**src/rtl/nv_sync_tog2evt.sv**
```systemverilog
// -----------------------------------------------------------------------------
// nv_sync_tog2evt
//
// Converts a synchronized toggle level into counted event batches. Every change
// of sync_tog (either polarity) is one event. Batches are offered to a consumer
// with a valid/ready handshake. While a batch waits for the consumer, further
// events collect in an accumulator. On a handshake, the accumulated events plus
// any event in that same cycle become the next batch, with no idle cycle
// between batches. Counts saturate at 2^CW-1, and a sticky flag records any
// events lost to saturation.
//
// Parameters
//   CW       width of the event-count field (2..8)
//   RST_VAL  reset value of the toggle history; matches the synchronizer's
//            set-on-reset output so that reset itself is not seen as an event
//
// Ports
//   clk       input        single clock for all state
//   rst       input        asynchronous, active-high reset
//   sync_tog  input        toggle level, already synchronized into clk
//   evt_rdy   input        consumer ready; ignored while no batch is presented
//   ovf_clr   input        clears evt_ovf (a same-cycle set takes priority)
//   evt_vld   output       an event batch is presented
//   evt_cnt   output [CW]  event count of the presented batch; 0 when idle
//   evt_ovf   output       sticky: events were lost to saturation
// -----------------------------------------------------------------------------
module nv_sync_tog2evt #(
    parameter int CW      = 4,
    parameter bit RST_VAL = 1'b1
) (
    input  logic          clk,
    input  logic          rst,
    input  logic          sync_tog,
    input  logic          evt_rdy,
    input  logic          ovf_clr,
    output logic          evt_vld,
    output logic [CW-1:0] evt_cnt,
    output logic          evt_ovf
);

    localparam logic [CW-1:0] CNT_MAX = '1;

    typedef enum logic {
        ST_IDLE = 1'b0,
        ST_BUSY = 1'b1
    } state_t;

    state_t        state_q, state_d;
    logic          tog_q;
    logic [CW-1:0] acc_q, acc_d;
    logic [CW-1:0] out_cnt_q, out_cnt_d;
    logic          ovf_q, ovf_d;

    logic          tog_edge;
    logic          acc_full;
    logic [CW-1:0] acc_inc;
    logic          ovf_set;

    // One event per level change, in either direction.
    assign tog_edge = sync_tog ^ tog_q;

    // acc + edge, held at CNT_MAX so that it never wraps. This value is the
    // next accumulator while the batch waits, and the next batch on a handshake.
    assign acc_full = (acc_q == CNT_MAX);
    assign acc_inc  = acc_full ? CNT_MAX : acc_q + {{(CW-1){1'b0}}, tog_edge};

    // An event is lost only when its destination is already saturated. In IDLE
    // the destination is the fresh batch count (1), so no event is lost there.
    assign ovf_set = (state_q == ST_BUSY) && tog_edge && acc_full;

    // NOTE: every combinational output gets a default before the case, so a
    // path that does not assign a signal still leaves it driven and no latch
    // is inferred.
    always_comb begin
        state_d   = state_q;
        acc_d     = acc_q;
        out_cnt_d = out_cnt_q;
        ovf_d     = ovf_q;

        // The set term comes after the clear term, so set wins in the same cycle.
        if (ovf_clr) ovf_d = 1'b0;
        if (ovf_set) ovf_d = 1'b1;

        unique case (state_q)
            ST_IDLE: begin
                if (tog_edge) begin
                    out_cnt_d = CW'(1);
                    state_d   = ST_BUSY;
                end
            end
            ST_BUSY: begin
                if (!evt_rdy) begin
                    // The presented batch stays frozen. New events go to acc.
                    acc_d = acc_inc;
                end else if (acc_inc != '0) begin
                    // Next batch starts at once, with this cycle's edge included.
                    out_cnt_d = acc_inc;
                    acc_d     = '0;
                end else begin
                    out_cnt_d = '0;
                    state_d   = ST_IDLE;
                end
            end
            default: begin
                state_d   = ST_IDLE;
                out_cnt_d = '0;
                acc_d     = '0;
            end
        endcase
    end

    // NOTE: all state is updated with non-blocking assignments. Every flop then
    // samples pre-edge values, whatever the order of the statements.
    always_ff @(posedge clk or posedge rst) begin
        if (rst) begin
            tog_q     <= RST_VAL;
            state_q   <= ST_IDLE;
            acc_q     <= '0;
            out_cnt_q <= '0;
            ovf_q     <= 1'b0;
        end else begin
            tog_q     <= sync_tog;
            state_q   <= state_d;
            acc_q     <= acc_d;
            out_cnt_q <= out_cnt_d;
            ovf_q     <= ovf_d;
        end
    end

    // All outputs come straight from flops. The state is a single-bit
    // encoding, so this comparison reduces to a buffer.
    assign evt_vld = (state_q == ST_BUSY);
    assign evt_cnt = out_cnt_q;
    assign evt_ovf = ovf_q;

endmodule
```
**config.mk**
```make
export PLATFORM = ihp-sg13g2
export DESIGN_NAME = nv_sync_tog2evt
export DESIGN_NICKNAME = d
export VERILOG_FILES = /design/src/rtl/nv_sync_tog2evt.sv
export SDC_FILE = /design/constraint.sdc
export NUM_CORES = 1
export LEC_CHECK = 0
export BUFFER_PORTS_ARGS = -buffer_cell sg13g2_buf_4
export CAP_MARGIN = 20
export CORE_AREA = 25 25 88 91
export CTS_BUF_LIST = sg13g2_buf_4 sg13g2_buf_8
export DETAILED_ROUTE_END_ITERATION = 8
export DIE_AREA = 0 0 113 116
export PLACE_DENSITY = 0.52
export REMOVE_ABC_BUFFERS = 1
export SYNTH_ARGS = -nofsm -noshare
export SYNTH_HDL_FRONTEND = slang
export SYNTH_SLANG_ARGS = --single-unit
```
**constraint.sdc**
```tcl
create_clock -name clk -period 0.8 [get_ports clk]
set_input_delay 0.08 -clock clk [delete_from_list [all_inputs] [get_ports clk]]
set_output_delay 0.08 -clock clk [all_outputs]
set_load 0.005 [all_outputs]
```
**ihp-sg13g2_excerpts/config.mk**
```make
# Some lines of ihp-sg13g2/config.mk
# A value set with ?= is a default, which the design's own settings replace.
export DONT_USE_CELLS += \
sg13g2_lgcp_1 \
sg13g2_sighold \
sg13g2_slgcp_1 \
sg13g2_dfrbp_2
export MIN_ROUTING_LAYER    ?= Metal2
export MAX_ROUTING_LAYER    ?= Metal5
```
**ihp-sg13g2_excerpts/tech.lef**
```lef
# Some lines of ihp-sg13g2/lef/sg13g2_tech.lef
LAYER Metal2
  TYPE ROUTING ;
  DIRECTION VERTICAL ;
  PITCH 0.48 ;
  WIDTH 0.20 ;
END Metal2
LAYER Metal3
  TYPE ROUTING ;
  DIRECTION HORIZONTAL ;
  PITCH 0.42 ;
  WIDTH 0.20 ;
END Metal3
LAYER Metal4
  TYPE ROUTING ;
  DIRECTION VERTICAL ;
  PITCH 0.48 ;
  WIDTH 0.20 ;
END Metal4
LAYER Metal5
  TYPE ROUTING ;
  DIRECTION HORIZONTAL ;
  PITCH 0.42 ;
  WIDTH 0.20 ;
END Metal5
# Some lines of ihp-sg13g2/lef/sg13g2_stdcell.lef
SITE CoreSite
  CLASS CORE ;
  SIZE 0.48 BY 3.78 ;
END CoreSite
```
**ihp-sg13g2_excerpts/setRC.tcl**
```tcl
# Some lines of ihp-sg13g2/setRC.tcl
# Resistance in kohm and capacitance in pF, per um of wire. Final timing uses extracted values instead.
set_layer_rc -layer Metal2 -resistance 2.53519E-03 -capacitance 1.69121E-04
set_layer_rc -layer Metal3 -resistance 1.54329E-03 -capacitance 1.82832E-04
set_layer_rc -layer Metal4 -resistance 6.31424E-04 -capacitance 1.66454E-04
set_layer_rc -layer Metal5 -resistance 6.84051E-04 -capacitance 8.57431E-05
set_wire_rc -signal -resistance 2.07259E-03 -capacitance 1.73072E-04
set_wire_rc -clock -resistance 2.48603E-03 -capacitance 1.44812E-04
```
**ihp-sg13g2_excerpts/cells.lib**
```liberty
/* Excerpt of the cell library that the flow read, with its values unchanged. It holds, for a
   selection of cell families, the type with the most instances after synthesis (run 1). Some cells
   of the worst setup path after layout (run 1) are included. Some of that path's arcs have their
   delay table, in full. Other cells, attributes and tables are omitted. */
/* ihp-sg13g2/lib/sg13g2_stdcell_typ_1p20V_25C.lib */
library (sg13g2_stdcell_typ_1p20V_25C) {
  delay_model : table_lookup;
  capacitive_load_unit (1,pf);
  leakage_power_unit : "1pW";
  time_unit : "1ns";
  voltage_unit : "1V";
  nom_temperature : 25;
  nom_voltage : 1.2;
  operating_conditions (sg13g2_stdcell_typ_1p20V_25C) {
    process : 1;
    temperature : 25;
    voltage : 1.2;
  }
  lu_table_template (TIMING_DELAY_7x7ds1) {
    variable_1 : input_net_transition;
    variable_2 : total_output_net_capacitance;
  }
  cell (sg13g2_dfrbpq_1) {
    area : 48.9888;
    cell_leakage_power : 510.516;
    pin (Q) {
      direction : "output";
      function : "IQ";
      max_capacitance : 0.3;
    }
    pin (CLK) {
      direction : "input";
      capacitance : 0.00276968;
      rise_capacitance : 0.00296935;
      fall_capacitance : 0.00253673;
    }
    pin (D) {
      direction : "input";
      capacitance : 0.00141962;
      rise_capacitance : 0.00140953;
      fall_capacitance : 0.00142972;
    }
    pin (RESET_B) {
      direction : "input";
      capacitance : 0.00508666;
      rise_capacitance : 0.00509659;
      fall_capacitance : 0.00507838;
    }
    ff (IQ,IQN) {
      clear : "RESET_B'";
      clocked_on : "CLK";
      next_state : "D";
    }
  }
  cell (sg13g2_nand2b_1) {
    area : 9.072;
    cell_leakage_power : 128.618;
    pin (Y) {
      direction : "output";
      function : "!(!A_N*B)";
      max_capacitance : 0.3;
      timing () {
        related_pin : "A_N";
        timing_sense : positive_unate;
        timing_type : combinational;
        cell_fall (TIMING_DELAY_7x7ds1) {
          index_1 ("0.0186, 0.0966, 0.174, 0.3294, 0.6408, 1.263, 2.5074");
          index_2 ("0.001, 0.0234, 0.039, 0.0648, 0.108, 0.18, 0.3");
          values ( \
            "0.0626503, 0.158686, 0.222765, 0.32854, 0.505194, 0.799829, 1.29049", \
            "0.0948581, 0.191487, 0.25572, 0.361616, 0.538731, 0.83314, 1.32399", \
            "0.11484, 0.211766, 0.276001, 0.381948, 0.558875, 0.853438, 1.34449", \
            "0.142651, 0.240671, 0.305152, 0.411212, 0.588038, 0.882696, 1.37386", \
            "0.179495, 0.280579, 0.34457, 0.450354, 0.627321, 0.922105, 1.41301", \
            "0.224471, 0.333789, 0.397423, 0.502937, 0.67897, 0.973889, 1.46451", \
            "0.27708, 0.403655, 0.467955, 0.573956, 0.750569, 1.04411, 1.53455" \
          );
        }
      }
    }
    pin (A_N) {
      direction : "input";
      capacitance : 0.00224218;
      rise_capacitance : 0.0022721;
      fall_capacitance : 0.00221226;
    }
    pin (B) {
      direction : "input";
      capacitance : 0.00302537;
      rise_capacitance : 0.00314371;
      fall_capacitance : 0.00290704;
    }
  }
  cell (sg13g2_o21ai_1) {
    area : 9.072;
    cell_leakage_power : 126.64;
    pin (Y) {
      direction : "output";
      function : "!((A1+A2)*B1)";
      max_capacitance : 0.3;
    }
    pin (A1) {
      direction : "input";
      capacitance : 0.00337155;
      rise_capacitance : 0.00346418;
      fall_capacitance : 0.00327892;
    }
    pin (A2) {
      direction : "input";
      capacitance : 0.0033406;
      rise_capacitance : 0.00352754;
      fall_capacitance : 0.00315366;
    }
    pin (B1) {
      direction : "input";
      capacitance : 0.00320963;
      rise_capacitance : 0.00329962;
      fall_capacitance : 0.00311964;
    }
  }
  cell (sg13g2_xnor2_1) {
    area : 14.5152;
    pin (Y) {
      direction : "output";
      function : "!(A^B)";
      max_capacitance : 0.3;
      timing () {
        related_pin : "B";
        timing_sense : non_unate;
        timing_type : combinational;
        cell_rise (TIMING_DELAY_7x7ds1) {
          index_1 ("0.0186, 0.0966, 0.174, 0.3294, 0.6408, 1.263, 2.5074");
          index_2 ("0.001, 0.0234, 0.039, 0.0648, 0.108, 0.18, 0.3");
          values ( \
            "0.04714, 0.18021, 0.270233, 0.418857, 0.667403, 1.08137, 1.77114", \
            "0.0754391, 0.216223, 0.306536, 0.455278, 0.70431, 1.11826, 1.80917", \
            "0.0931871, 0.250497, 0.341779, 0.490536, 0.739384, 1.15429, 1.84316", \
            "0.117208, 0.310498, 0.410206, 0.56315, 0.812356, 1.22616, 1.91621", \
            "0.149833, 0.402467, 0.524303, 0.697577, 0.959387, 1.37655, 2.06584", \
            "0.191337, 0.52849, 0.685582, 0.903255, 1.20989, 1.66133, 2.36013", \
            "0.243792, 0.692733, 0.905899, 1.19166, 1.58563, 2.13011, 2.91259" \
          );
        }
      }
    }
    pin (A) {
      direction : "input";
      capacitance : 0.00562179;
      rise_capacitance : 0.00565498;
      fall_capacitance : 0.0055886;
    }
    pin (B) {
      direction : "input";
      capacitance : 0.00508831;
      rise_capacitance : 0.00510961;
      fall_capacitance : 0.00506701;
    }
  }
}
```
==> Word level (Yosys, flattened, before mapping) <==
Index checks and enable logic that the tools add are counted.
{ "word_totals": {"in_bits": 5, "output_inout_bits": 6, "regBits": 11} }
{ "classes": {"n_bitwise": 2, "eq_ne": 4, "mux": 13, "reduce_logical": 6, "addsub": 1} }
{ "ops": {"columns": ["operator", "count"], "rows": [
  ["$mux W4", 6],
  ["$pmux W4 S2", 1],
  ["$mux W1", 5],
  ["$add A4 B1 Y4", 1],
  ["$eq A4 B4 Y1 const B", 1],
  ["$ne A2 B2 Y1 const B", 2],
  ["$reduce_and A2 Y1", 2],
  ["$reduce_bool A4 Y1", 1],
  ["$logic_and A1 B1 Y1", 2],
  ["$ne A2 B1 Y1 const B", 1],
  ["$pmux W1 S2", 1],
  ["$reduce_bool A2 Y1", 1],
  ["$not A1 Y1", 1],
  ["$xor A1 B1 Y1", 1]
]} }

==> Longest topological paths before layout <==
Gate-level depths: netlist (run 1).
{ "depth": {"word_depth": 7, "ltp_mapped": 5, "ltp_nobuf": 4} }

==> Worst setup path after synthesis (run 1) <==
OpenSTA, ideal clock, no wires.
{ "synth_timing": {"kind": "reg2reg", "from": "register tog_q", "to": "register out_cnt_q[3] (netlist: evt_cnt[3])", "n_path_buf": 1, "required_time_ns": 0.673, "slack_ns": -0.017, "arrival_time_ns": 0.690, "stages_incl_launch_ff": 6, "cell_sequence": "dfrbpq_1 -> xnor2_1 -> buf_4 -> and4_1 -> nor2_1 -> nor3_2"} }
{ "synth_between": {"elab_chain_cells": 7} }
{ "synth_lines": {"columns": ["item", "line_no", "source"], "rows": [
  ["from (decl)", "49", "logic tog_q;"],
  ["from (signal assigned)", "122", "tog_q <= sync_tog;"],
  ["$xor A1 B1 Y1 *", "60", "assign tog_edge = sync_tog ^ tog_q;"],
  ["$add A4 B1 Y4", "65", "assign acc_inc = acc_full ? CNT_MAX : acc_q + {{(CW-1){1'b0}}, tog_edge};"],
  ["$mux W4", "65", null],
  ["$reduce_bool A4 Y1", "95", "end else if (acc_inc != '0) begin"],
  ["$mux W4", "95", null],
  ["$mux W4", "92", "if (!evt_rdy) begin"],
  ["$pmux W4 S2", "84", "unique case (state_q)"],
  ["to (signal assigned)", "125", "out_cnt_q <= out_cnt_d;"],
  ["to (decl)", "51", "logic [CW-1:0] out_cnt_q, out_cnt_d;"]
]} }
Every way passes the cells marked *; elsewhere a longest branch is shown, timed or not. The select of a mux whose other input is x is not followed.
A chain may end at the register's enable or synchronous reset.

==> Worst setup path after layout (run 1) <==
{ "layout_timing": {"from": "register tog_q", "to": "register out_cnt_q[1] (netlist: evt_cnt[1])"} }
The elaborated chain is that of the path after synthesis.

==> Cells and area after synthesis (run 1), for the excerpt's cell types <==
{ "synth_cells_by_type": {"columns": ["cell_type", "count", "total_area_um2"], "rows": [
  ["dfrbpq_1", 11, 538.9],
  ["nand2b_1", 6, 54.4],
  ["o21ai_1", 6, 54.4],
  ["xnor2_1", 1, 14.5],
  ["other types (18)", 37, 339.3],
  ["total", 61, 1001.5]
]} }

==> Cell delays on the worst setup path of the routed design (run 1) <==
Extracted parasitics: loads include the wires, and delays are computed at the effective capacitance, not at the whole load.
{ "layout_launch": {"kind": "reg2reg", "launch_clock_arrival_ns": 0.1655} }
{ "layout_arcs": {"columns": ["cell_type", "pins", "edge_in_out", "wire_delay_in_ns", "in_slew_ns", "fanout", "output_load_pF", "arc_delay_ns"], "rows": [
  ["dfrbpq_1", "CLK -> Q", "rise -> rise", 0.0000, 0.0403, 1, 0.0073, 0.1850],
  ["xnor2_1", "B -> Y", "rise -> rise", 0.0001, 0.0398, 4, 0.0148, 0.1378],
  ["buf_2", "A -> X", "rise -> rise", 0.0002, 0.1474, 7, 0.0313, 0.1570],
  ["a21oi_2", "A1 -> Y", "rise -> fall", 0.0003, 0.0754, 1, 0.0035, 0.0622],
  ["nand2b_1", "A_N -> Y", "fall -> fall", 0.0000, 0.0472, 2, 0.0076, 0.1029],
  ["o21ai_1", "A2 -> Y", "fall -> rise", 0.0000, 0.0585, 1, 0.0036, 0.0919]
]} }
{ "layout_capture": {"arrival_time_ns": 0.9030, "required_time_ns": 0.8364, "slack_ns": -0.0665} }

==> results of run 1 <==
worst register-to-register path: stages, from the launching register on:
cell	delay [ns]
dfrbpq_1	0.19
xnor2_1	0.14
buf_2	0.16
a21oi_2	0.06
nand2b_1	0.10
o21ai_1	0.09
state kept, by name, summed over array words and instances, names as in the netlist:
signal / count
acc_q: 4
evt_cnt: 4
evt_ovf: 1
evt_vld: 1
tog_q: 1
repair_timing:
| action | CTS | global route |
|---|---|---|
| setup buffers | 1 | 1 |
| endpoints found under the setup margin | 9 | 10 |
| resized for setup | 3 | 1 |
| pin swaps | 10 | 2 |
metal layers:
layer	vias to the layer above	global-route usage, %	share of wire, %
Metal2	212	4.92	54
Metal1	256	-	-
Metal5	-	0	0
Metal3	2	3.39	45
Metal4	0	0	0.28
final cells by class:
type / count / area [sq um]
Clock inverter: 1 / 5.44
Clock buffer: 3 / 43.5
Multi-Input combinational cell: 43 / 426
Fill cell: 280 / 2750
Timing Repair Buffer: 18 / 221
Sequential cell: 11 / 539
Inverter: 5 / 27.2
layout by cell type (no fill, tap or decap), drive strengths merged:
cell type  count
a21o           1
a21oi          5
a22oi          1
and2           1
and4           1
buf           21
dfrbpq        11
inv            6
mux2           1
nand2          3
nand2b         6
nand3          5
nand3b         1
nand4          1
nor2           6
nor2b          1
nor3           2
nor4           1
o21ai          6
xnor2          1
stage by stage:
step | worst slack [ns] | cells | hold slack [ns] | util [%] | setup TNS, ns
2_1_floorplan | -0.109 | 59 | 0.131 | - | -0.580
3_3_place_gp | -0.0635 | 75 | 0.215 | 29.5 | -0.264
3_5_place_dp | -0.0981 | 75 | 0.214 | 29.5 | -0.362
4_1_cts | -0.0712 | 80 | 0.0343 | 31.2 | -0.393
5_1_grt | -0.136 | 81 | 0.0250 | 31.5 | -0.965
6_report | -0.0665 | 81 | 0.0370 | 31.5 | -0.304
power by group:
part | switching, uW | internal [uW]
Combinational | 145 | 188
Sequential | 70.1 | 887
Clock | 107 | 141
Total | 323 | 1220
cell families (layout without fill, tap and decap cells):
| logic type | Yosys count | in the layout | synth area share (%) |
|---|---|---|---|
| and+or+nand+nor | 28 | 28 | 25.7 |
| AOI/OAI and AO/OA | 13 | 13 | 12.3 |
| DFF | 11 | 11 | 53.8 |
| buffers and inverters | 7 | 27 | 4.89 |
| xor gates and xnor gates | 1 | 1 | 1.45 |
| muxes | 1 | 1 | 1.81 |
final timing paths:
kind,startpoint,to,slack (ns),cells past startpoint
max,tog_q$_DFF_PP1_,evt_cnt[1]$_DFFE_PP0P_,-0.07,5
min,sync_tog,tog_q$_DFF_PP1_,0.04,2
max reg2reg,tog_q$_DFF_PP1_,evt_cnt[1]$_DFFE_PP0P_,-0.07,5
min reg2reg,evt_ovf$_DFFE_PP0P_,evt_ovf$_DFFE_PP0P_,0.30,2
max in group asynchronous,rst,acc_q[0]$_DFFE_PP0P_,0.43,3
min in group asynchronous,rst,evt_cnt[1]$_DFFE_PP0P_,0.26,2
==> results.md, run 1 <==
STA:
- The number of max-fanout violations in the final report is 0.
- The number of pins exceeding their max-slew limit in the final report is 0.
- For this run, the top clock speed supported by timing is 1.15 GHz.
- The ratio of final minimum period to clock period is 108%.
- Setup repair after global routing could not meet its margin everywhere.
- Measured against its own limit, the worst slew margin works out to between 90 and 100%.
- In the post-route analysis, the smallest setup slack over all paths is -0.0665 ns.
- Setup violations remaining at the end of the flow were counted as 8.
- Between clock sinks in the finished design, the worst skew comes to 0.00119 ns.
- The final-report hold violation count was 0.
- The transition time at the pin with the least slew margin is ~0.19 ns.
- The final critical delay including setup and external delays is 0.867 ns.

Yosys:
- The count of distinct cell types in the synthesized netlist is 22.
- Counting instances in the post-synthesis netlist gives the leading cell types as dfrbpq_1 (11), nand2b_1 (6), nor2_1 (6), o21ai_1 (6).
- The count of warnings emitted by yosys is 1.
- The gate count of the mapped netlist is a little over 60.
- The post-synthesis register bit count is 11.
- The area share of the leading cell type in the synthesized netlist is 53.8%.
- Summed over all instances, the cell type with the most area after synthesis is dfrbpq_1.
- The fraction of the yosys area taken by sequential cells is 53.8%.
- The cell with the most instances after synthesis is dfrbpq_1.
- The top flip-flop cell by instance count after synthesis is dfrbpq_1.
- The average instance in the mapped netlist occupies 16.4 sq um.
- The netlist area before placement is 1000 sq um.
- After synthesis, the cell types taking the most area are dfrbpq_1 (54%), nand2b_1 (5.4%), o21ai_1 (5.4%).

Power:
- The highest ir drop seen on vdd is 5.84 mV.
- The total power of the final layout is roughly 1500 uW.
- The power density over cell area is 1220 nW/um^2.
- The leakage component of the power is 0.176 uW.

Finish:
- The number of antenna repair diodes is 0.
- The area of all placed cells without fillers is 1260 sq um.
- The post-route netlist has 23.5% of its cells at a drive strength greater than 1.
- The relative area change from synthesis to final layout is 26.1%.
- The net count of the finished layout is 87.

Placement:
- At the end of routability-driven placement, the weighted congestion stood at 0.483.
- Buffers placed on the I/O ports in this run total 10.
- Once detailed placement completed, the half-perimeter wirelength came to 1380 microns.
- Once placement finished, the instance area stood at 1180 sq um.

Route:
- The count of vias placed by the detailed router is 470.
- The routed length on Metal3 is 796 microns.
- The DRC marker count from the first detailed-route iteration is 42.
- The remaining routing DRC violations is 0.
- The count of nets left with antenna violations once routing finished came out at 0.
- In the routed layout, each cell is associated on average with a via count of 5.80.
- The Metal4 wirelength from detailed routing is around 5 microns.
- The routed length per placed instance is 21.7 microns.
- The total wire length is 1760 microns.
- The detailed-routing wirelength on Metal2 is 957 microns.
- For this run, the detailed router's first-pass iteration total came to 4.

Die:
- The site row count is 17.
- Across the placement rows, the number of tap cells is 0.
- The die height is 116 microns.
- Pin placement for this block handled 11 I/O pins.
- The horizontal die dimension is 113 microns.
- Once the floorplan was initialized, standard cells occupied 25.0% of the core.
- The full die area is 13100 sq um.
- The floorplan step defined a core boundary enclosing 4010 sq um.

CTS:
- The CTS clock-pin slew for the worst setup and hold paths is 0.04 ns.
- Buffers inserted to repair hold after CTS numbered 0.
- Counting along the longest clock path gives a buffer depth of 2.
- The clock insertion delay at the later pin of the skew report is 0.17 ns.
- CTS built an H-tree with a depth of 1.
- TritonCTS built the clock tree.
- The tree is rooted in a buf_4.
- The number of clock buffers added by TritonCTS is 3.
- The number of sinks handled by clock tree synthesis is 11.

Critical path:
- The classification of the worst setup path is register to register.
- The kind of cell with the highest combined delay on the critical path is flip-flops.
- For the worst setup path, the data arrival time is 0.90 ns.
- The largest driver fanout on the critical path is 7.
- The required time at the endpoint of the critical path is about 0.84 ns.
- The largest stage delay on the critical path is 0.19 ns.
- The worst setup path is captured at a register.
- On the critical path, the stage with the largest delay is an instance of dfrbpq_1.
- The kind of start point of the critical path is a register.
- Traced cell by cell, the critical path runs through xnor2_1 > buf_2 > a21oi_2 > nand2b_1 > o21ai_1.
- The number of buffers and inverters on the critical path is 1.

Global route:
- Summed over all layers, the global routing overflow is 0.
- The via count of the first global-routing pass is just under 500.
- In the global route stage, overall resource usage came out at 2.04%.
- The number of antenna violations at the first check in global routing came to 0.
- The first global-routing pass estimated 2870 microns of wire.
- Entering global routing, the biggest net connects 9 pins.

Worst hold path:
- The kind of path behind the tightest hold check is input port to register.

Outcome:
- The flow ran to the end, but the final reports show violations.
- The checks that failed: setup timing.

Job:
- Across the run, the number of max-cap violations was 0.
Note: power is estimated with default switching activity, not from simulation.
==> run 2: changes to the inputs <==
--- a/config.mk
+++ b/config.mk
@@ -5,13 +5,14 @@
 export SDC_FILE = /design/constraint.sdc
 export NUM_CORES = 1
 export LEC_CHECK = 0
+export ABC_AREA = 1
 export BUFFER_PORTS_ARGS = -buffer_cell sg13g2_buf_4
 export CAP_MARGIN = 20
 export CORE_AREA = 25 25 88 91
 export CTS_BUF_LIST = sg13g2_buf_4 sg13g2_buf_8
 export DETAILED_ROUTE_END_ITERATION = 8
 export DIE_AREA = 0 0 113 116
-export PLACE_DENSITY = 0.52
+export PLACE_DENSITY = 0.53
 export REMOVE_ABC_BUFFERS = 1
 export SYNTH_ARGS = -nofsm -noshare
 export SYNTH_HDL_FRONTEND = slang
==> results.md, run 2 <==
STA:
- On the final layout, the worst clock skew is just under 0.005 ns.
- The minimum setup slack in the final design is -0.358 ns.
- Setup repair after global routing could not meet its margin everywhere.
- The headroom to the max-slew limit is 94.0%.
- The final critical delay including setup and external delays is roughly 1.2 ns.
- The transition time at the pin with the least slew margin is 0.150 ns.
- Static timing analysis puts the maximum clock frequency at about 0.86 GHz.
- Setup violations remaining at the end of the flow were counted as 9.
- The number of max-fanout violations in the final report is 0.
- Of the available clock period, the critical path in the final layout requires 145%.
- Across all hold checks on the routed design, the worst slack comes to 0.0251 ns.
- The number of pins exceeding their max-slew limit in the final report is 0.
- The final-report hold violation count came to 0.

Die:
- The floorplan step set the die height to 116 microns.
- In this run the count of I/O pins placed on the die edge is 11.
- Once the floorplan was initialized, standard cells occupied 25.8% of the core.
- The horizontal die dimension is roughly 110 microns.
- The number of tap cells added at floorplan is 0.
- The full die area is about 13000 sq um.
- The floorplan step defined a core boundary enclosing 4010 sq um.
- The floorplan has 17 rows.

CTS:
- In this run the number of H-tree levels came out at 1.
- The number of buffers added by the clock tree synthesis step is 3.
- The tree built by TritonCTS fans out to 11 sinks.
- The number of buffers added to fix hold violations after cts is 0.
- No sink is reached through more buffers than the 2 on the longest clock path.
- TritonCTS built the clock tree.
- CTS placed an instance of buf_4 at the clock tree root.
- The clock reaches the later pin of the worst-skew pair after 0.17 ns.
- The CTS clock-pin slew for the worst setup and hold paths is 0.05 ns.

Critical path:
- The kind of start point of the critical path is a register.
- Data on the critical path is required at its endpoint by 0.86 ns.
- The library cell appearing most often on the critical path is nand3_1.
- The number of buffers and inverters on the critical path is 2.
- The logic depth of the worst register-to-register path is 10.
- The worst setup path is captured at a register.
- The data arrival time of the critical path is 1.22 ns.
- Grouping stages by cell kind, the critical path spends the most delay in simple AND/OR/NAND/NOR gates.
- The critical path is of the register to register type.
- The critical path crosses 10 cells after its start point.
- For this design, the slowest cell found on the critical path is dfrbpq_1.
- The signal on the critical path passes through xnor2_1 > buf_2 > nand2_2 > nor2b_1 > nand3_1 > nand2_2 > nand3_1 > buf_1 > nand3_1 > nand2_1.
- On the worst path, the slowest cell contributes a delay of 0.19 ns.
- The largest driver fanout on the critical path is 4.

Finish:
- The final net count is approximately 110.
- Cells with a size suffix above 1 make up 31.5% of the layout.
- The number of standard cells in the final layout excluding fillers is 108.
- Leaving out fill and tap cells, the most frequent cells in the layout are buf_1 (18), nand2_1 (15), buf_4 (14).
- The area of all placed cells without fillers is approximately 1500 sq um.
- The fill cell instance count of the final layout is 272.
- The library cell used most frequently in the layout, excluding fill and tap cells, is buf_1.
- The relative area change from synthesis to final layout is 40.9%.
- The repair_antennas step left the layout with diodes totalling 0.

Placement:
- OpenSTA, run right after detailed placement, puts the worst setup slack at -0.241 ns.
- The number of buffers added on ports is 10.
- Counting tap cells, the placed design contains a total of 101 instances.
- The routability congestion estimate from global placement is 0.478.
- The placed wire-length estimate is 1570 microns.
- In this run the cell area measured after placement is 1350 sq um.

Yosys:
- Synthesis handed over a netlist of 71 instances.
- The cell area that synthesis handed to floorplanning was approximately 1000 sq um.
- The cell with the most instances after synthesis is nand2_1.
- After synthesis the netlist holds a flip-flop and latch count of 11.
- For this run, the number of Yosys warnings is 1.
- Ranked by total cell area, the synthesized netlist is headed by dfrbpq_1 (52%), nand2_1 (15%), inv_1 (5.8%).
- The share of the Yosys chip area taken by registers is 52.1%.
- The count of distinct cell types in the synthesized netlist is 15.
- The area share of the leading cell type in the synthesized netlist is 52.1%.
- The biggest area consumer among synthesized cells is dfrbpq_1.
- The average cell area after synthesis is 14.6 sq um.
- Among all flip-flop cells after synthesis, the most frequent one is dfrbpq_1.
- Ranked by instance count, the synthesized netlist is headed by nand2_1 (21), dfrbpq_1 (11), inv_1 (11), nand3_1 (6), nor2_1 (4).

Global route:
- The global-route wire length before repair is approximately 3400 microns.
- The number of antenna violations at the first check in global routing was 0.
- The global-route congestion overflow total is 0.
- The via count of the first global-routing pass is 600.
- Entering global routing, the biggest net connects 9 pins.
- In the global route stage, overall resource usage came out at 2.40%.

Worst hold path:
- Counting instances, the worst hold path has a depth of 2.
- In this run the worst hold path is classified as input port to register.

Route:
- The detail route stage leaves a number of antenna-violating nets equal to 0.
- The length of the first detailed-routing pass in iterations is 4.
- The remaining routing DRC violations is 0.
- Detailed routing inserted a total of approximately 550 vias.
- The DRC marker count from the first detailed-route iteration is 40.
- After detailed routing, the number of vias per cell comes to just over 5.
- The routed length per placed instance is approximately 20 microns.
- The total wire length is between 2000 and 2500 microns.

Power:
- Summed over all cells, the static leakage comes to 0.166 uW.
- The total power of the final layout is 1930 uW.
- The highest ir drop seen on vdd is 4.52 mV.
- The power density over cell area is 1320 nW/um^2.

Job:
- Max-cap violations in this run came to 0.

Outcome:
- The checks that failed: setup timing.
- The flow ran to the end, but the final reports show violations.
run 2: layout make-up:
| cell class | count | area [sq um] | area share, % |
|---|---|---|---|
| Timing Repair Buffer | 33 | 341 | 23.4 |
| Clock buffer | 3 | 43.5 | 2.99 |
| Clock inverter | 1 | 5.44 | 0.374 |
| Inverter | 11 | 63.5 | 4.36 |
| Multi-Input combinational cell | 49 | 464 | 31.9 |
| Sequential cell | 11 | 539 | 37.0 |
run 2: power by group:
part	internal [uW]	switching, uW
registers	918	62.5
logic	348	327
clock network	142	131
total	1410	521
run 2: per-layer routing:
layer   wire, microns  up-vias  GRT usage (%)  part of all wire (%)
Metal4             70        0              0                   3.3
Metal5              0        -              0                     0
Metal3            976       11           3.84                    46
Metal2           1090      237           5.98                    51
Metal1              -      304              -                     -
run 2: what timing repair did:
item                       in CTS  in global routing
setup buffers                   1                  2
setup endpoints to repair       9                 10
gates resized for setup         6                  7
pin swaps                       1                  8
run 2: cells by family (layout without fill, tap and decap cells):
kind of cell	count (synthesis)	count (layout)	share of synthesized area (%)
compound gates	4	4	3.68
xor+xnor	2	2	2.81
buf+inv	11	48	5.79
flops	11	11	52.1
mux	1	1	1.75
simple gates	42	42	33.9
run 2: stage by stage:
step	TNS (ns)	utilization (%)
2_1_floorplan	-0.840	-
3_3_place_gp	-1.60	33.6
3_5_place_dp	-1.74	33.6
4_1_cts	-1.96	35.5
5_1_grt	-2.95	36.3
6_report	-2.35	36.3
run 2: final timing paths:
kind                       slack, ns                start                endpoint
setup reg to reg               -0.36      tog_q$_DFF_PP1_    acc_q[1]$_DFFE_PP0P_
setup / recovery               -0.36      tog_q$_DFF_PP1_    acc_q[1]$_DFFE_PP0P_
max in group asynchronous       0.45                  rst       evt_vld$_DFF_PP0_
hold / removal                  0.03             sync_tog         tog_q$_DFF_PP1_
hold reg to reg                 0.30  evt_ovf$_DFFE_PP0P_     evt_ovf$_DFFE_PP0P_
min in group asynchronous       0.17                  rst  evt_cnt[0]$_DFFE_PP0P_
==> run 3: changes to the inputs <==
--- a/config.mk
+++ b/config.mk
@@ -5,14 +5,14 @@
 export SDC_FILE = /design/constraint.sdc
 export NUM_CORES = 1
 export LEC_CHECK = 0
-export ABC_AREA = 1
 export BUFFER_PORTS_ARGS = -buffer_cell sg13g2_buf_4
 export CAP_MARGIN = 20
 export CORE_AREA = 25 25 88 91
 export CTS_BUF_LIST = sg13g2_buf_4 sg13g2_buf_8
 export DETAILED_ROUTE_END_ITERATION = 8
 export DIE_AREA = 0 0 113 116
-export PLACE_DENSITY = 0.53
+export MAX_ROUTING_LAYER = Metal4
+export PLACE_DENSITY = 0.52
 export REMOVE_ABC_BUFFERS = 1
 export SYNTH_ARGS = -nofsm -noshare
 export SYNTH_HDL_FRONTEND = slang
==> results.md, run 3 (synthesis gave the netlist of run 1 again) <==
Critical path:
- The beginning of the worst register-to-register path is tog_q$_DFF_PP1_.
- The slowest stage of the critical path belongs to the cell dfrbpq_1.
- At the worst endpoint, the required time is 0.84 ns.
- The largest stage delay on the critical path is roughly 0.19 ns.
- Measured in cells, the most critical reg-to-reg path has a length of 5.
- The endpoint kind of the worst setup timing path is a register.
- Following the worst setup path forward leads to its endpoint at evt_cnt[1]$_DFFE_PP0P_.
- The kind of start point of the critical path is a register.
- The classification of the worst setup path is register to register.
- The data arrival time of the critical path is 0.90 ns.
- The reg-to-reg setup timing slack is -0.07 ns.
- The most critical setup path has its startpoint at tog_q$_DFF_PP1_.
- Traced cell by cell, the critical path runs through xnor2_1 > buf_2 > a21oi_2 > nand2b_1 > o21ai_1.
- In this run the critical register-to-register path is captured at evt_cnt[1]$_DFFE_PP0P_.
- The largest driver fanout on the critical path is 7.

Route:
- The detailed-route vias per instance is roughly 5.8.
- The count of vias placed by the detailed router is 468.
- The total wire length is 1760 microns.
- The remaining routing DRC violations is 0.
- In this run the remaining antenna-violating nets after routing total 0.
- Dividing the detail-routed wire length by the instance count gives 21.7 microns.
- The length of the first detailed-routing pass in iterations is 4.
- The DRC marker count from the first detailed-route iteration is 50.

STA:
- The clock tree skew after final layout is around 0.0011 ns.
- Setup repair after global routing could not meet its margin everywhere.
- The minimum setup slack in the final design is -0.0681 ns.
- The final-report hold violation count came to 0.
- The number of pins exceeding their max-slew limit in the final report came to 0.
- The ratio of final minimum period to clock period is 109%.
- The final critical delay including setup and external delays is 0.868 ns.
- Timing would allow up to 1.15 GHz.
- The setup-violating endpoint count in the final report is 9.
- The worst-case hold slack is 0.0366 ns.
- In this run the tightest slew margin relative to its limit is 92.5%.
- The final sum of negative setup slack is -0.310 ns.
- The number of max-fanout violations in the final report is 0.
- For the pin with the worst max-slew slack, the measured transition is 0.187 ns.

Finish:
- The top cell types in the final layout, fill and taps aside, are buf_4 (13), dfrbpq_1 (11).
- The repair_antennas step left the layout with diodes totalling 0.
- The sequential cell area is 539 sq um.
- The library cell used most frequently in the layout, excluding fill and tap cells, is buf_4.
- Fill cells in the final layout number 280.
- Excluding fillers, the count of instances in the completed layout stands at 81.
- The multi-input combinational cells in the finished layout cover a total of 426 sq um.
- The relative area change from synthesis to final layout is 26.1%.
- The final net count is 87.
- The utilization after layout is 31.5%.
- The fraction of layout cells with a size suffix above 1 is 23.5%.

Worst hold path:
- In this run the worst hold path is classified as input port to register.

Placement:
- The routability congestion estimate from global placement is around 0.59.
- Counting tap cells, the placed design contains a total of 75 instances.
- The number of buffers added on ports is 10.
- The placed wire-length estimate is 1380 microns.

Die:
- The horizontal die dimension is 113 microns.
- The core region is approximately 4000 sq um.
- The die covers 13100 sq um.
- The number of tap cells added at floorplan is 0.
- The site row count is 17.
- The initial cell density of the core is 25.0%.
- During I/O placement, the number of pins put on the boundary was 11.
- The die height is between 100 and 150 microns.

Power:
- Overall power consumption after layout is estimated at 1540 uW.
- For this design the ratio of total power to cell area is 1220 nW/um^2.
- The highest ir drop seen on vdd is between 5 and 6 mV.
- The analysis attributes to cell leakage a power of ~0.18 uW.

CTS:
- In this run the number of H-tree levels came out at 1.
- Buffers inserted during clock tree synthesis total 3.
- The clock insertion delay at the later pin of the skew report is approximately 0.17 ns.
- In this run the deepest clock path goes through 2 buffers.
- Clock tree synthesis found a total of 11 sinks.
- The TritonCTS clock tree is done.
- The CTS clock-pin slew for the worst setup and hold paths is 0.04 ns.
- The root buffer cell is buf_4.

Outcome:
- The run finished, with violations left.
- The final reports fail on setup timing.

Global route:
- The global-route usage over all layers is 2.83%.
- The via count of the first global-routing pass came to 490.
- The total overflow left after global routing is 0.
- Entering global routing, the biggest net connects 9 pins.
- The number of antenna violations at the first check in global routing is 0.
- The first global-routing pass estimated around 2900 microns of wire.

Job:
- Max-cap violations in this run came to 0.
run 3: cell count changes in the layout (fill, tap and decap cells not counted), moves of 3 or more:
cell | before | now
a21oi_1 | 0 | 4
inv_1 | 10 | 6
nand2b_1 | 3 | 6
nand2_2 | 8 | 0
nor2_1 | 2 | 5
buf_1 | 18 | 6
nor2_2 | 5 | 1
nand2_1 | 15 | 3
o21ai_1 | 3 | 6
run 3: cell type report:
cell class | instances | area share, %
flip-flops and latches | 11 | 42.7
multi-input cells | 43 | 33.8
repair buffers | 18 | 17.5
clock buffers | 3 | 3.45
inverters | 5 | 2.16
clock inverters | 1 | 0.431
run 3: how the worst min path moves through the flow:
stage	from	to	slack, ns	depth (start not counted)
finish	sync_tog	tog_q$_DFF_PP1_	0.04	2
global route	sync_tog	tog_q$_DFF_PP1_	0.02	2
CTS	sync_tog	tog_q$_DFF_PP1_	0.03	2
detailed placement	sync_tog	tog_q$_DFF_PP1_	0.21	2
global placement	sync_tog	tog_q$_DFF_PP1_	0.22	2
floorplan	sync_tog	tog_q$_DFF_PP1_	0.13	1
run 3: metal layers:
metal | vias up | track usage [%] | routed length, microns | share of wire (%)
Metal1 | 258 | - | - | -
Metal2 | 208 | 4.99 | 974 | 55
Metal3 | 2 | 3.36 | 778 | 44
Metal4 | 0 | 0 | 4 | 0.23
Metal5 | - | - | 0 | 0
run 3: what timing repair did:
action,4_1_cts,5_1_grt
setup buffers,1,1
endpoints found under the setup margin,9,10
endpoints found under the hold margin,0,0
hold buffers,0,0
pin swaps,10,2
resized for setup,3,1
run 3: power by group:
group	switching, uW	internal [uW]
clock network	107	141
logic	145	188
registers	70.0	887
run 3: worst max-delay path: cells and delay by family (launching register included):
family,cells,cell delay [ns]
AOI/OAI and AO/OA,2,0.15
xor gates and xnor gates,1,0.14
buffers and inverters,1,0.16
DFF,1,0.19
and+or+nand+nor,1,0.10
run 3: through the flow:
step	instance area, sq um	setup slack [ns]
floorplan	980	-0.109
global placement	1180	-0.0635
detailed placement	1180	-0.0981
CTS	1250	-0.0712
global route	1260	-0.138
finish	1260	-0.0681
